## src/rtl/pulpino_boot_ctrl_if.sv

```systemverilog
// pulpino_boot_ctrl_if: host requests, PIO heartbeat and PULPino configuration conduit for the boot sequencer
// slave modport: the sequencer view (requests/PIO in, core controls and status out).
// master modport: the host/system view (drives requests/PIO, observes core controls and status).
interface pulpino_boot_ctrl_if;
    logic        master_reset_i;
    logic        halt_req_i;
    logic        boot_sel_i;
    logic        cg_en_i;
    logic [31:0] pio_out_i;
    logic        core_rst_n_o;
    logic        fetch_enable_o;
    logic [31:0] boot_addr_o;
    logic        clock_gating_o;
    logic        testmode_o;
    logic [1:0]  state_o;
    logic [7:0]  restart_cnt_o;
    logic        wdt_trip_o;
    modport slave (
        input  master_reset_i, halt_req_i, boot_sel_i, cg_en_i, pio_out_i,
        output core_rst_n_o, fetch_enable_o, boot_addr_o, clock_gating_o, testmode_o,
               state_o, restart_cnt_o, wdt_trip_o
    );
    modport master (
        output master_reset_i, halt_req_i, boot_sel_i, cg_en_i, pio_out_i,
        input  core_rst_n_o, fetch_enable_o, boot_addr_o, clock_gating_o, testmode_o,
               state_o, restart_cnt_o, wdt_trip_o
    );
endinterface

```

## src/rtl/pulpino_boot_ctrl.sv

```systemverilog
// pulpino_boot_ctrl: boot and run-time sequencer releasing, watching and re-booting the PULPino core
// clk_clk: system clock. reset_reset_n: asynchronous active-low reset.
// bus (pulpino_boot_ctrl_if.slave): master_reset_i/halt_req_i requests, boot_sel_i, cg_en_i, pio_out_i heartbeat;
//   core_rst_n_o, fetch_enable_o, boot_addr_o, clock_gating_o, testmode_o, state_o, restart_cnt_o, wdt_trip_o.
// Build option PULPINO_BOOT_WDT_EN adds the heartbeat watchdog; without it wdt_trip_o is 0 and pio_out_i is ignored.
module pulpino_boot_ctrl #(
    parameter logic [31:0] BOOT_ADDR_ROM = 32'h0000_8000,
    parameter logic [31:0] BOOT_ADDR_ALT = 32'h0000_0000,
    parameter int unsigned RST_CYCLES    = 16,
    parameter int unsigned FETCH_DLY     = 4,
    parameter int unsigned DRAIN_CYCLES  = 8,
    parameter logic [31:0] WDT_CYCLES    = 32'd1000000,
    parameter int unsigned HB_BIT        = 0
) (
    input logic                clk_clk,
    input logic                reset_reset_n,
    pulpino_boot_ctrl_if.slave bus
);
    localparam logic [1:0] SETUP = 2'd0, RELEASE = 2'd1, RUN = 2'd2, HALT = 2'd3;
    logic [1:0]  state_q, state_d;
    logic [31:0] cnt_q, cnt_d;
    logic [31:0] boot_addr_q, boot_addr_d;
    logic [7:0]  restart_cnt_q, restart_cnt_d;
    logic        init_q, core_rst_n_q, fetch_enable_q, clock_gating_q;
    logic        hold, timeout, reboot, unused_cfg;
    assign hold       = bus.master_reset_i | bus.halt_req_i;
    assign reboot     = state_q == HALT && state_d == SETUP;
    assign unused_cfg = ^{bus.pio_out_i, WDT_CYCLES, 32'(HB_BIT)};
    // The first edge after reset acts as the SETUP entry edge, so it loads the boot address and does not count.
    always_comb begin
        state_d = state_q;
        cnt_d   = cnt_q + 32'd1;
        case (state_q)
            SETUP: begin
                if (init_q || hold) cnt_d = '0;
                else if (cnt_q == RST_CYCLES - 1) state_d = RELEASE;
            end
            RELEASE: begin
                if (bus.master_reset_i) state_d = HALT;
                else if (cnt_q == FETCH_DLY - 1) state_d = RUN;
            end
            RUN: if (hold || timeout) state_d = HALT;
            default: begin
                if (cnt_q == DRAIN_CYCLES - 1) begin
                    cnt_d = cnt_q;
                    if (!hold) state_d = SETUP;
                end
            end
        endcase
        if (state_d != state_q) cnt_d = '0;
    end
    assign boot_addr_d   = (init_q || reboot) ? (bus.boot_sel_i ? BOOT_ADDR_ALT : BOOT_ADDR_ROM) : boot_addr_q;
    assign restart_cnt_d = (reboot && restart_cnt_q != 8'hFF) ? restart_cnt_q + 8'd1 : restart_cnt_q;
    always_ff @(posedge clk_clk or negedge reset_reset_n) begin
        if (!reset_reset_n) begin
            state_q        <= SETUP;
            cnt_q          <= '0;
            init_q         <= 1'b1;
            boot_addr_q    <= BOOT_ADDR_ROM;
            restart_cnt_q  <= '0;
            core_rst_n_q   <= 1'b0;
            fetch_enable_q <= 1'b0;
            clock_gating_q <= 1'b0;
        end else begin
            state_q        <= state_d;
            cnt_q          <= cnt_d;
            init_q         <= 1'b0;
            boot_addr_q    <= boot_addr_d;
            restart_cnt_q  <= restart_cnt_d;
            core_rst_n_q   <= state_d != SETUP;
            fetch_enable_q <= state_d == RUN;
            clock_gating_q <= state_d == RUN && bus.cg_en_i;
        end
    end
`ifdef PULPINO_BOOT_WDT_EN
    logic        hb_q, hb_edge, wdt_trip_q;
    logic [31:0] wdt_q;
    assign hb_edge = bus.pio_out_i[HB_BIT] ^ hb_q;
    // Trips on the edge where the count would become WDT_CYCLES-1; a heartbeat edge on that cycle cancels it.
    assign timeout = state_q == RUN && !hb_edge && wdt_q == WDT_CYCLES - 32'd2;
    always_ff @(posedge clk_clk or negedge reset_reset_n) begin
        if (!reset_reset_n) begin
            hb_q       <= 1'b0;
            wdt_q      <= '0;
            wdt_trip_q <= 1'b0;
        end else begin
            hb_q       <= bus.pio_out_i[HB_BIT];
            wdt_q      <= state_q != RUN ? (state_d == RUN ? '0 : wdt_q) : (hb_edge ? '0 : wdt_q + 32'd1);
            wdt_trip_q <= timeout && !hold;
        end
    end
    assign bus.wdt_trip_o = wdt_trip_q;
`else
    assign timeout        = 1'b0;
    assign bus.wdt_trip_o = 1'b0;
`endif
    assign bus.state_o        = state_q;
    assign bus.core_rst_n_o   = core_rst_n_q;
    assign bus.fetch_enable_o = fetch_enable_q;
    assign bus.boot_addr_o    = boot_addr_q;
    assign bus.clock_gating_o = clock_gating_q;
    assign bus.testmode_o     = 1'b0;
    assign bus.restart_cnt_o  = restart_cnt_q;
endmodule

```

## src/flat_wrapper.sv

```systemverilog
// flat-port wrapper written by rule: the top's interface ports become plain ports
module pulpino_boot_ctrl_flat 
#(
    parameter logic [31:0] BOOT_ADDR_ROM = 32'h0000_8000,
    parameter logic [31:0] BOOT_ADDR_ALT = 32'h0000_0000,
    parameter int unsigned RST_CYCLES    = 16,
    parameter int unsigned FETCH_DLY     = 4,
    parameter int unsigned DRAIN_CYCLES  = 8,
    parameter logic [31:0] WDT_CYCLES    = 32'd1000000,
    parameter int unsigned HB_BIT        = 0
)
  (clk_clk, reset_reset_n, bus_master_reset_i, bus_halt_req_i, bus_boot_sel_i, bus_cg_en_i, bus_pio_out_i, bus_core_rst_n_o, bus_fetch_enable_o, bus_boot_addr_o, bus_clock_gating_o, bus_testmode_o, bus_state_o, bus_restart_cnt_o, bus_wdt_trip_o);
  pulpino_boot_ctrl_if bus_i ();
  input logic clk_clk;
  input logic reset_reset_n;
  input wire logic [$bits(bus_i.master_reset_i)-1:0] bus_master_reset_i;
  input wire logic [$bits(bus_i.halt_req_i)-1:0] bus_halt_req_i;
  input wire logic [$bits(bus_i.boot_sel_i)-1:0] bus_boot_sel_i;
  input wire logic [$bits(bus_i.cg_en_i)-1:0] bus_cg_en_i;
  input wire logic [$bits(bus_i.pio_out_i)-1:0] bus_pio_out_i;
  output wire logic [$bits(bus_i.core_rst_n_o)-1:0] bus_core_rst_n_o;
  output wire logic [$bits(bus_i.fetch_enable_o)-1:0] bus_fetch_enable_o;
  output wire logic [$bits(bus_i.boot_addr_o)-1:0] bus_boot_addr_o;
  output wire logic [$bits(bus_i.clock_gating_o)-1:0] bus_clock_gating_o;
  output wire logic [$bits(bus_i.testmode_o)-1:0] bus_testmode_o;
  output wire logic [$bits(bus_i.state_o)-1:0] bus_state_o;
  output wire logic [$bits(bus_i.restart_cnt_o)-1:0] bus_restart_cnt_o;
  output wire logic [$bits(bus_i.wdt_trip_o)-1:0] bus_wdt_trip_o;
  assign bus_i.master_reset_i = bus_master_reset_i;
  assign bus_i.halt_req_i = bus_halt_req_i;
  assign bus_i.boot_sel_i = bus_boot_sel_i;
  assign bus_i.cg_en_i = bus_cg_en_i;
  assign bus_i.pio_out_i = bus_pio_out_i;
  assign bus_core_rst_n_o = bus_i.core_rst_n_o;
  assign bus_fetch_enable_o = bus_i.fetch_enable_o;
  assign bus_boot_addr_o = bus_i.boot_addr_o;
  assign bus_clock_gating_o = bus_i.clock_gating_o;
  assign bus_testmode_o = bus_i.testmode_o;
  assign bus_state_o = bus_i.state_o;
  assign bus_restart_cnt_o = bus_i.restart_cnt_o;
  assign bus_wdt_trip_o = bus_i.wdt_trip_o;
  pulpino_boot_ctrl #(.BOOT_ADDR_ROM(BOOT_ADDR_ROM), .BOOT_ADDR_ALT(BOOT_ADDR_ALT), .RST_CYCLES(RST_CYCLES), .FETCH_DLY(FETCH_DLY), .DRAIN_CYCLES(DRAIN_CYCLES), .WDT_CYCLES(WDT_CYCLES), .HB_BIT(HB_BIT)) u_core (.clk_clk(clk_clk), .reset_reset_n(reset_reset_n), .bus(bus_i));
endmodule
```

## config.mk

```make
export PLATFORM = asap7
export DESIGN_NAME = pulpino_boot_ctrl_flat
export DESIGN_NICKNAME = d
export VERILOG_FILES = /design/src/rtl/pulpino_boot_ctrl_if.sv /design/src/rtl/pulpino_boot_ctrl.sv /design/src/flat_wrapper.sv
export SDC_FILE = /design/constraint.sdc
export NUM_CORES = 1
export LEC_CHECK = 0
export ABC_CLOCK_PERIOD_IN_PS = 680
export BUFFER_PORTS_ARGS = -buffer_cell BUFx2_ASAP7_75t_R
export CAP_MARGIN = 20
export CORE_MARGIN = 1
export CORE_UTILIZATION = 56
export CORNER = TC
export CTS_CLUSTER_DIAMETER = 20
export CTS_CLUSTER_SIZE = 25
export DETAILED_ROUTE_END_ITERATION = 10
export GPL_TIMING_DRIVEN = 0
export PLACE_DENSITY = 0.85
export SYNTH_ARGS = -nofsm -noshare
export SYNTH_HDL_FRONTEND = slang
export SYNTH_SLANG_ARGS = --single-unit
```

## constraint.sdc

```tcl
# times in ps, capacitances in fF
create_clock -name clk_clk -period 680 [get_ports clk_clk]
set_input_delay 0 -clock clk_clk [delete_from_list [all_inputs] [get_ports clk_clk]]
set_output_delay 0 -clock clk_clk [all_outputs]
set_load 1 [all_outputs]
```

==> impl_metrics.ini, run 1 <==
[logic_synthesis]
synth_comb_area_leader = simple AND/OR/NAND/NOR gates
yosys.area_share.simple = 0.2886
yosysSeqAreaShare = 0.4465
synth_area_leaders = DFFASRHQNx1, BUFx2, AND3x1, OR3x1, XOR2x2
syn_area_um2 = 39.91
synthCells = 283
yosys.area_share.xor_xnor = 0.06028
synth-seq-cells = 47
synth_top_cell_by_area = DFFASRHQNx1
yosysMostFrequentCell = DFFASRHQNx1
netlist.area_leader.share = 0.4465
synthFlopType = DFFASRHQNx1
synth_compound_area_frac = 0.09317
yosys_warnings = 1
synth_adder_area_share = 0
async_flop_share = 1.000
ys_top_cells_by_count = DFFASRHQNx1, BUFx2, AND3x1
synthDistinctLibCells = 31
syn_avg_cell_area_um2 = 0.1410

[sta]
maxSlewViolCount = 0
timing.fmax_ghz = 2.632
post-route-period-util = 0.5588
hold_viol = 0
rsz0062_at_grt = false
finalCriticalPeriod_ps = 380.0
skew_ps = 5.917
tightest_slew_ps = 212.3
finalSetupViolCount = 0
fin_ws_ps = 300.0
relSlewSlack = 0.3366
fin_tns_setup_ps = 0

[grt]
grt-ovfl-total = 0
grt_max_degree = 46
grt_usage = 0.07837
grt_pass1_wl_mm = 1.132
grt_pass1_vias = 2606

[clock_tree]
cts_root_buf = BUFx2
cts_setup_buffers = 0
cts-resized-gates = 0
h-tree-depth = 2
holdBufCountCts = 16
path_clk_slew_ps = 43
cts_buffers = 5
cts_tree = built
clockBufferDepth = 2
insertion_delay_ps = 57
clock_sinks = 47

[floorplanning]
die_y_um = 10.44
ios = 85
start_util = 0.5886
dieArea_um2 = 109.0
core-area_um2 = 67.80
die_w_um = 10.44
num_rows = 30

[drt]
drc = 0
routed-via-count = 2820
via_per_inst = 6.065
drtPass1Iterations = 4
drt_first_iter_violations = 72
wl_m2_um = 237
antenna_left = 0
wl_m4_um = 60
wl_m3_um = 359
wirelength_um = 680
wl_per_cell_um = 1.462

[worst_setup_path]
path_class = reg2reg
end_kind = flop
cp.arrival_ps = 423
worstSetupStartpointType = flop
path_max_fanout = 10
crit_required_ps = 723

[finish]
layout-area-overhead-vs-synth_pct = 21.27
drive_above_1_share = 0.3210
regArea_um2 = 17.82
nNetsFinal = 442
multiInputGateArea_um2 = 17.64
num-fill-cells = 370
insertedDiodeCount = 0

[status]
status = finished clean

[pwr]
power_density_nw_per_um2 = 4688
p_total_w = 0.0002268
irDropWorstVdd_mv = 1.266
leakagePower_nw = 37.80

[hold_path]
hp-class = in2reg

[place]
port_buffers = 19
post-place-ws_ps = 310.2
place_congestion = 0.5935
hpwl_um = 512.2

[run]
maxCapViolations = 0
## registers in the layout, summed over array words and instances (netlist names)
name,cells
u_core.bus.state_o,2
u_core.init_q,1
u_core.bus.restart_cnt_o,8
u_core.bus.core_rst_n_o,1
u_core.cnt_q,32
u_core.bus.fetch_enable_o,1
u_core.bus.clock_gating_o,1
u_core.bus.boot_addr_o,1
## critical path, stage by stage (launching register included)
cell,delay [ps]
DFFASRHQNx1,88
OR4x1,62
OR2x2,32
BUFx6f,21
OR3x1,31
BUFx6f,22
OR4x1,48
XOR2x2,39
AND2x4,18
## worst paths after layout
check | endpoint | slack (ps) | startpoint | cells past startpoint
worst max-delay path | u_core.cnt_q[29]$_DFFE_PN0P_ | 300 | u_core.cnt_q[2]$_DFFE_PN0P_ | 8
worst min-delay path | u_core.bus.clock_gating_o$_DFF_PN0_ | 4 | bus_cg_en_i | 5
worst max register to register | u_core.cnt_q[29]$_DFFE_PN0P_ | 300 | u_core.cnt_q[2]$_DFFE_PN0P_ | 8
worst min register to register | u_core.bus.restart_cnt_o[7]$_DFFE_PN0P_ | 57 | u_core.bus.restart_cnt_o[7]$_DFFE_PN0P_ | 1
max in group asynchronous | u_core.bus.core_rst_n_o$_DFF_PN0_ | 576 | reset_reset_n | 6
min in group asynchronous | u_core.bus.boot_addr_o[15]$_DFFE_PN1P_ | 7 | reset_reset_n | 6
## cell families after synthesis
| kind of cell | count (synthesis) |
|---|---|
| AO/OA/AOI/OAI | 34 |
| AND/OR/NAND/NOR | 121 |
| buffers and inverters | 64 |
| other | 2 |
| flip-flops | 47 |
| XOR/XNOR | 15 |
## through the flow
stage	cells	hold WS, ps	utilization	area, um2
floorplan	362	-26.67	-	43.36
global placement	441	13.30	0.6858	46.50
detailed placement	441	14.20	0.6858	46.50
CTS	465	3.778	0.7138	48.39
global route	465	1.111	0.7138	48.39
finish	465	4.396	0.7138	48.39
## per-layer routing
layer  vias to the layer above  part of all wire  global-route usage
M3                         179              0.53              0.1688
M2                        1513              0.35              0.1677
M1                        1094                 -                   -
M4                          34             0.088             0.02314
M7                           -                 0                   0
M6                           0                 0                   0
M5                           0             0.034             0.02138
## layout by cell type (no fill, tap or decap), drive strengths merged, types with 5 or more instances in the layout
cell,instances
AND2,13
OR4,7
NAND2,16
INV,24
BUF,83
AOI21,5
DFFASRHQN,47
NOR2,6
TIELO,34
AO21,10
TIEHI,47
XOR2,11
AND3,29
OA211,5
OR3,21
OAI21,11
AND4,9
OR2,9
## area by class of cell
cell class              instances  share of cell area
clock inverters                 2            0.003917
plain buffers                  42             0.07020
well taps                      60             0.03616
tie cells                      81             0.07321
inverters                      22             0.01989
multi-input cells             170              0.3646
repair buffers                 35             0.05273
flip-flops and latches         47              0.3682
clock buffers                   6             0.01115
## power breakdown
part | total [W] | internal (W) | switching (W)
Sequential | 0.0000788 | 0.0000714 | 0.00000740
Clock | 0.0000414 | 0.0000142 | 0.0000272
Combinational | 0.000107 | 0.0000492 | 0.0000574
Total | 0.000227 | 0.000135 | 0.0000920
No activity file was read; power rests on OpenSTA's default activity.
==> run 2, diff against run 1 <==
ABC_CLOCK_PERIOD_IN_PS = 300   (was 680)
CORE_UTILIZATION = 49   (was 56)
PLACE_DENSITY = 0.79   (was 0.85)
clock period = 300 ps   (was 680 ps; I/O delays follow)
==> impl_metrics.ini, run 2 (synthesis gave the netlist of run 1 again) <==
[sta]
fin_ws_ps = -35.65
timing.fmax_ghz = 2.979
skew_ps = 6.082
finalCriticalPeriod_ps = 335.7
hold_viol = 0
relSlewSlack = 0.3458
hold_ws_ps = 3.252
finalSetupViolCount = 26
rsz0062_at_grt = true
post-route-period-util = 1.119
maxSlewViolCount = 0
fin_tns_setup_ps = -370.7
tightest_slew_ps = 209.3

[drt]
routed-via-count = 3174
wirelength_um = 809
drc = 0
drt_first_iter_violations = 99
via_per_inst = 6.057
wl_m4_um = 84
wl_per_cell_um = 1.544
drtPass1Iterations = 4
antenna_left = 0
wl_m2_um = 276
wl_m3_um = 424

[finish]
num-fill-cells = 395
nNetsFinal = 495
drive_above_1_share = 0.4105
regArea_um2 = 17.82
fin_util = 0.6838
final_cell_mix = BUFx2, BUFx3, DFFASRHQNx1, TIEHIx1, TIELOx1
top_register = u_core.cnt_q
insertedDiodeCount = 0
layout-area-overhead-vs-synth_pct = 36.87
largest_reg_flops = 32
multiInputGateArea_um2 = 18.69
final_common_cell = BUFx2

[run]
maxCapViolations = 0

[grt]
grt_pass1_vias = 2805
grt_usage = 0.07711
m2_usage = 0.1665
grt_pass1_wl_mm = 1.247
grt_use_m4 = 0.02267
grt-ovfl-total = 0
m3_usage = 0.1656
grt.busiest_layer = M2
grt_max_degree = 46

[worst_setup_path]
end_kind = flop
reg2reg_from = u_core.cnt_q[9]$_DFFE_PN0P_
regToRegEndpoint = u_core.cnt_q[29]$_DFFE_PN0P_
worstSetupStartpointType = flop
reg2reg_slack_ps = -36
path_class = reg2reg
cp.arrival_ps = 379
path_max_fanout = 7
r2r_cells = 7
crit_required_ps = 343

[place]
hpwl_um = 497
place_congestion = 0.5757
port_buffers = 19

[clock_tree]
h-tree-depth = 2
cts_tree = built
cts_buffers = 5
cts_root_buf = BUFx2
path_clk_slew_ps = 45
clockBufferDepth = 2
insertion_delay_ps = 58
clock_sinks = 47

[status]
failed_checks = negative setup slack
status = finished, violations left

[hold_path]
hold_depth = 5
hp-class = in2reg
holdPathEnd = u_core.bus.fetch_enable_o$_DFF_PN0_
min_from = bus_master_reset_i

[floorplanning]
die_y_um = 11.02
core-area_um2 = 79.87
num_rows = 33
dieArea_um2 = 121.5
ios = 85
start_util = 0.4996
die_w_um = 11.02

[pwr]
leakagePower_nw = 50.50
irDropWorstVdd_mv = 2.981
power_density_nw_per_um2 = 10640
-- run 2: stage by stage --
step	setup slack, ps	cell area (um2)	cells	power [W]
floorplan	-55.41	43.59	362	0.0003830
global placement	-68.70	46.90	447	0.0004212
detailed placement	-69.59	46.90	447	0.0004229
CTS	-34.67	52.37	503	0.0005575
global route	-37.07	54.62	524	0.0006022
finish	-35.65	54.62	524	0.0005812
-- run 2: where the power goes --
part	switching (W)	internal (W)
clock	0.0000636	0.0000321
combinational	0.000155	0.000156
sequential	0.0000125	0.000162
total	0.000231	0.000350
-- run 2: what timing repair did --
action	in CTS	in global routing
hold endpoints to repair	49	0
setup buffers	35	22
pin swaps	25	24
resized for setup	8	9
hold buffers	15	0
setup endpoints to repair	41	38
gates cloned	0	1
-- run 2: worst max path at each step --
stage | from | end | cells past startpoint
3_3_place_gp | u_core.cnt_q[3]$_DFFE_PN0P_ | u_core.cnt_q[29]$_DFFE_PN0P_ | 9
6_report | u_core.cnt_q[9]$_DFFE_PN0P_ | u_core.cnt_q[29]$_DFFE_PN0P_ | 7
5_1_grt | u_core.cnt_q[9]$_DFFE_PN0P_ | u_core.cnt_q[29]$_DFFE_PN0P_ | 7
3_5_place_dp | u_core.cnt_q[3]$_DFFE_PN0P_ | u_core.cnt_q[29]$_DFFE_PN0P_ | 9
4_1_cts | u_core.cnt_q[12]$_DFFE_PN0P_ | u_core.cnt_q[29]$_DFFE_PN0P_ | 7
2_1_floorplan | u_core.cnt_q[3]$_DFFE_PN0P_ | u_core.cnt_q[29]$_DFFE_PN0P_ | 9
-- run 2: cell type report --
cell class / instances / share of cell area
clock inverter: 2 / 0.003470
multi-input combinational: 171 / 0.3422
tap: 66 / 0.03524
sequential: 47 / 0.3262
inverter: 22 / 0.01762
tie: 81 / 0.06487
clock buffer: 6 / 0.009877
buffer: 39 / 0.05633
timing repair buffer: 90 / 0.1442
-- run 2: critical path: stages (launching register included) --
cell	delay [ps]
DFFASRHQNx1	73
OR5x1	57
OR3x1	36
OR3x1	33
BUFx6f	21
OR4x1	43
XOR2x2	39
AND2x4	18
-- run 2: layer usage --
metal / part of all wire / vias up
M7: 0 / -
M6: 0 / 0
M5: 0.030 / 0
M4: 0.10 / 34
M3: 0.52 / 224
M2: 0.34 / 1715
M1: - / 1201
==> run 3, diff against run 2 <==
==> constraint.sdc (replaced) <==
# times in ps, capacitances in fF
create_clock -name clk_clk -period 300 [get_ports clk_clk]
set_input_delay 60 -clock clk_clk [delete_from_list [all_inputs] [get_ports clk_clk]]
set_output_delay 60 -clock clk_clk [all_outputs]
set_load 1 [all_outputs]
==> impl_metrics.ini, run 3 (synthesis gave the netlist of run 1 again) <==
[status]
status = finished, violations left
failed_checks = negative setup slack

[finish]
final_cells = 510
drive_above_1_share = 0.3919
nNetsFinal = 481
final_common_cell = BUFx2
largest_reg_flops = 32
layout-area-overhead-vs-synth_pct = 34.31
top_register = u_core.cnt_q
design_area_um2 = 53.60
num-fill-cells = 407
insertedDiodeCount = 0
final_cell_mix = BUFx2, BUFx3, DFFASRHQNx1, TIEHIx1, TIELOx1

[drt]
wirelength_um = 791
drt_first_iter_violations = 81
drtPass1Iterations = 2
wl_per_cell_um = 1.551
via_per_inst = 6.118
antenna_left = 0
drc = 0
routed-via-count = 3120

[place]
hpwl_um = 497
place_congestion = 0.5757
dp.cells = 447
dpl_cell_area_um2 = 46.90
port_buffers = 19

[floorplanning]
start_util = 0.4996
core-area_um2 = 79.87
num_rows = 33
dieArea_um2 = 121.5
ios = 85
die_y_um = 11.02
die_w_um = 11.02

[clock_tree]
clock_sinks = 47
clockBufferDepth = 2
insertion_delay_ps = 58
h-tree-depth = 2
cts_root_buf = BUFx2
cts_buffers = 5
cts_tree = built
path_clk_slew_ps = 45

[pwr]
irDropWorstVdd_mv = 3.032
power_density_nw_per_um2 = 10790
leakagePower_nw = 49.55
p_total_w = 0.0005784

[worst_setup_path]
reg2reg_from = u_core.cnt_q[9]$_DFFE_PN0P_
cp.arrival_ps = 379
path_max_fanout = 7
worstSetupStartpointType = flop
crit_required_ps = 343
r2r_cells = 7
path_class = reg2reg
end_kind = flop
regToRegEndpoint = u_core.cnt_q[29]$_DFFE_PN0P_
reg2reg_slack_ps = -36

[sta]
timing.fmax_ghz = 2.980
fin_ws_ps = -35.55
fin_tns_setup_ps = -354.3
finalCriticalPeriod_ps = 335.5
finalSetupViolCount = 26
relSlewSlack = 0.3324
skew_ps = 6.619
tightest_slew_ps = 213.6
rsz0062_at_grt = true
hold_viol = 0
post-route-period-util = 1.118
hold_ws_ps = 12.52
maxSlewViolCount = 0

[run]
maxCapViolations = 0

[grt]
grt-ovfl-total = 0
grt_pass1_vias = 2729
grt_usage = 0.07490
grt_pass1_wl_mm = 1.214
grt_max_degree = 48

[hold_path]
min_from = bus_cg_en_i
hp-class = in2reg
holdPathEnd = u_core.bus.clock_gating_o$_DFF_PN0_
hold_depth = 2
run 3: worst max path at each step:
| stage | start | to | slack, ps | depth (start not counted) |
|---|---|---|---|---|
| floorplan | u_core.cnt_q[3]$_DFFE_PN0P_ | u_core.cnt_q[29]$_DFFE_PN0P_ | -55 | 9 |
| global placement | u_core.cnt_q[3]$_DFFE_PN0P_ | u_core.cnt_q[29]$_DFFE_PN0P_ | -69 | 9 |
| detailed placement | u_core.cnt_q[3]$_DFFE_PN0P_ | u_core.cnt_q[29]$_DFFE_PN0P_ | -70 | 9 |
| CTS | u_core.cnt_q[12]$_DFFE_PN0P_ | u_core.cnt_q[29]$_DFFE_PN0P_ | -35 | 7 |
| global route | u_core.cnt_q[9]$_DFFE_PN0P_ | u_core.cnt_q[29]$_DFFE_PN0P_ | -37 | 7 |
| finish | u_core.cnt_q[9]$_DFFE_PN0P_ | u_core.cnt_q[29]$_DFFE_PN0P_ | -36 | 7 |
run 3: routing by layer:
layer | wire, um | vias to the layer above | GRT usage
M7 | 0 | - | 0
M6 | 0 | 0 | 0
M5 | 24 | 0 | 0.02014
M4 | 91 | 36 | 0.02398
M3 | 410 | 250 | 0.1602
M2 | 265 | 1661 | 0.1601
M1 | - | 1173 | -
run 3: repair_timing:
| item | CTS | global route |
|---|---|---|
| setup buffers | 35 | 22 |
| hold buffers | 1 | 0 |
| endpoints found under the hold margin | 1 | 0 |
| gates cloned | 0 | 1 |
| setup endpoints to repair | 41 | 38 |
| pin swaps | 25 | 24 |
| gates resized for setup | 8 | 9 |
run 3: area by class of cell:
class / count / area, um2 / area share
buffer: 39 / 3.076 / 0.05740
clock buffer: 6 / 0.5395 / 0.01007
clock inverter: 2 / 0.1895 / 0.003536
inverter: 22 / 0.9623 / 0.01795
multi-input combinational: 171 / 18.69 / 0.3487
sequential: 47 / 17.82 / 0.3324
tap: 66 / 1.925 / 0.03591
tie: 81 / 3.543 / 0.06610
timing repair buffer: 76 / 6.853 / 0.1279
run 3: worst max-delay path: stages (launching register included):
cell         delay (ps)
DFFASRHQNx1          73
OR5x1                57
OR3x1                36
OR3x1                33
BUFx6f               21
OR4x1                43
XOR2x2               39
AND2x4               18
run 3: stage by stage:
stage | utilization | setup slack [ps]
global placement | 0.5873 | -68.70
finish | 0.6710 | -35.55
floorplan | - | -55.41
CTS | 0.6429 | -34.67
global route | 0.6710 | -37.07
detailed placement | 0.5873 | -69.59
run 3: report_power, final:
part	total (W)	switching (W)	internal, W
clock network	0.0000960	0.0000638	0.0000321
registers	0.000174	0.0000124	0.000162
logic	0.000308	0.000154	0.000154
total	0.000578	0.000231	0.000348
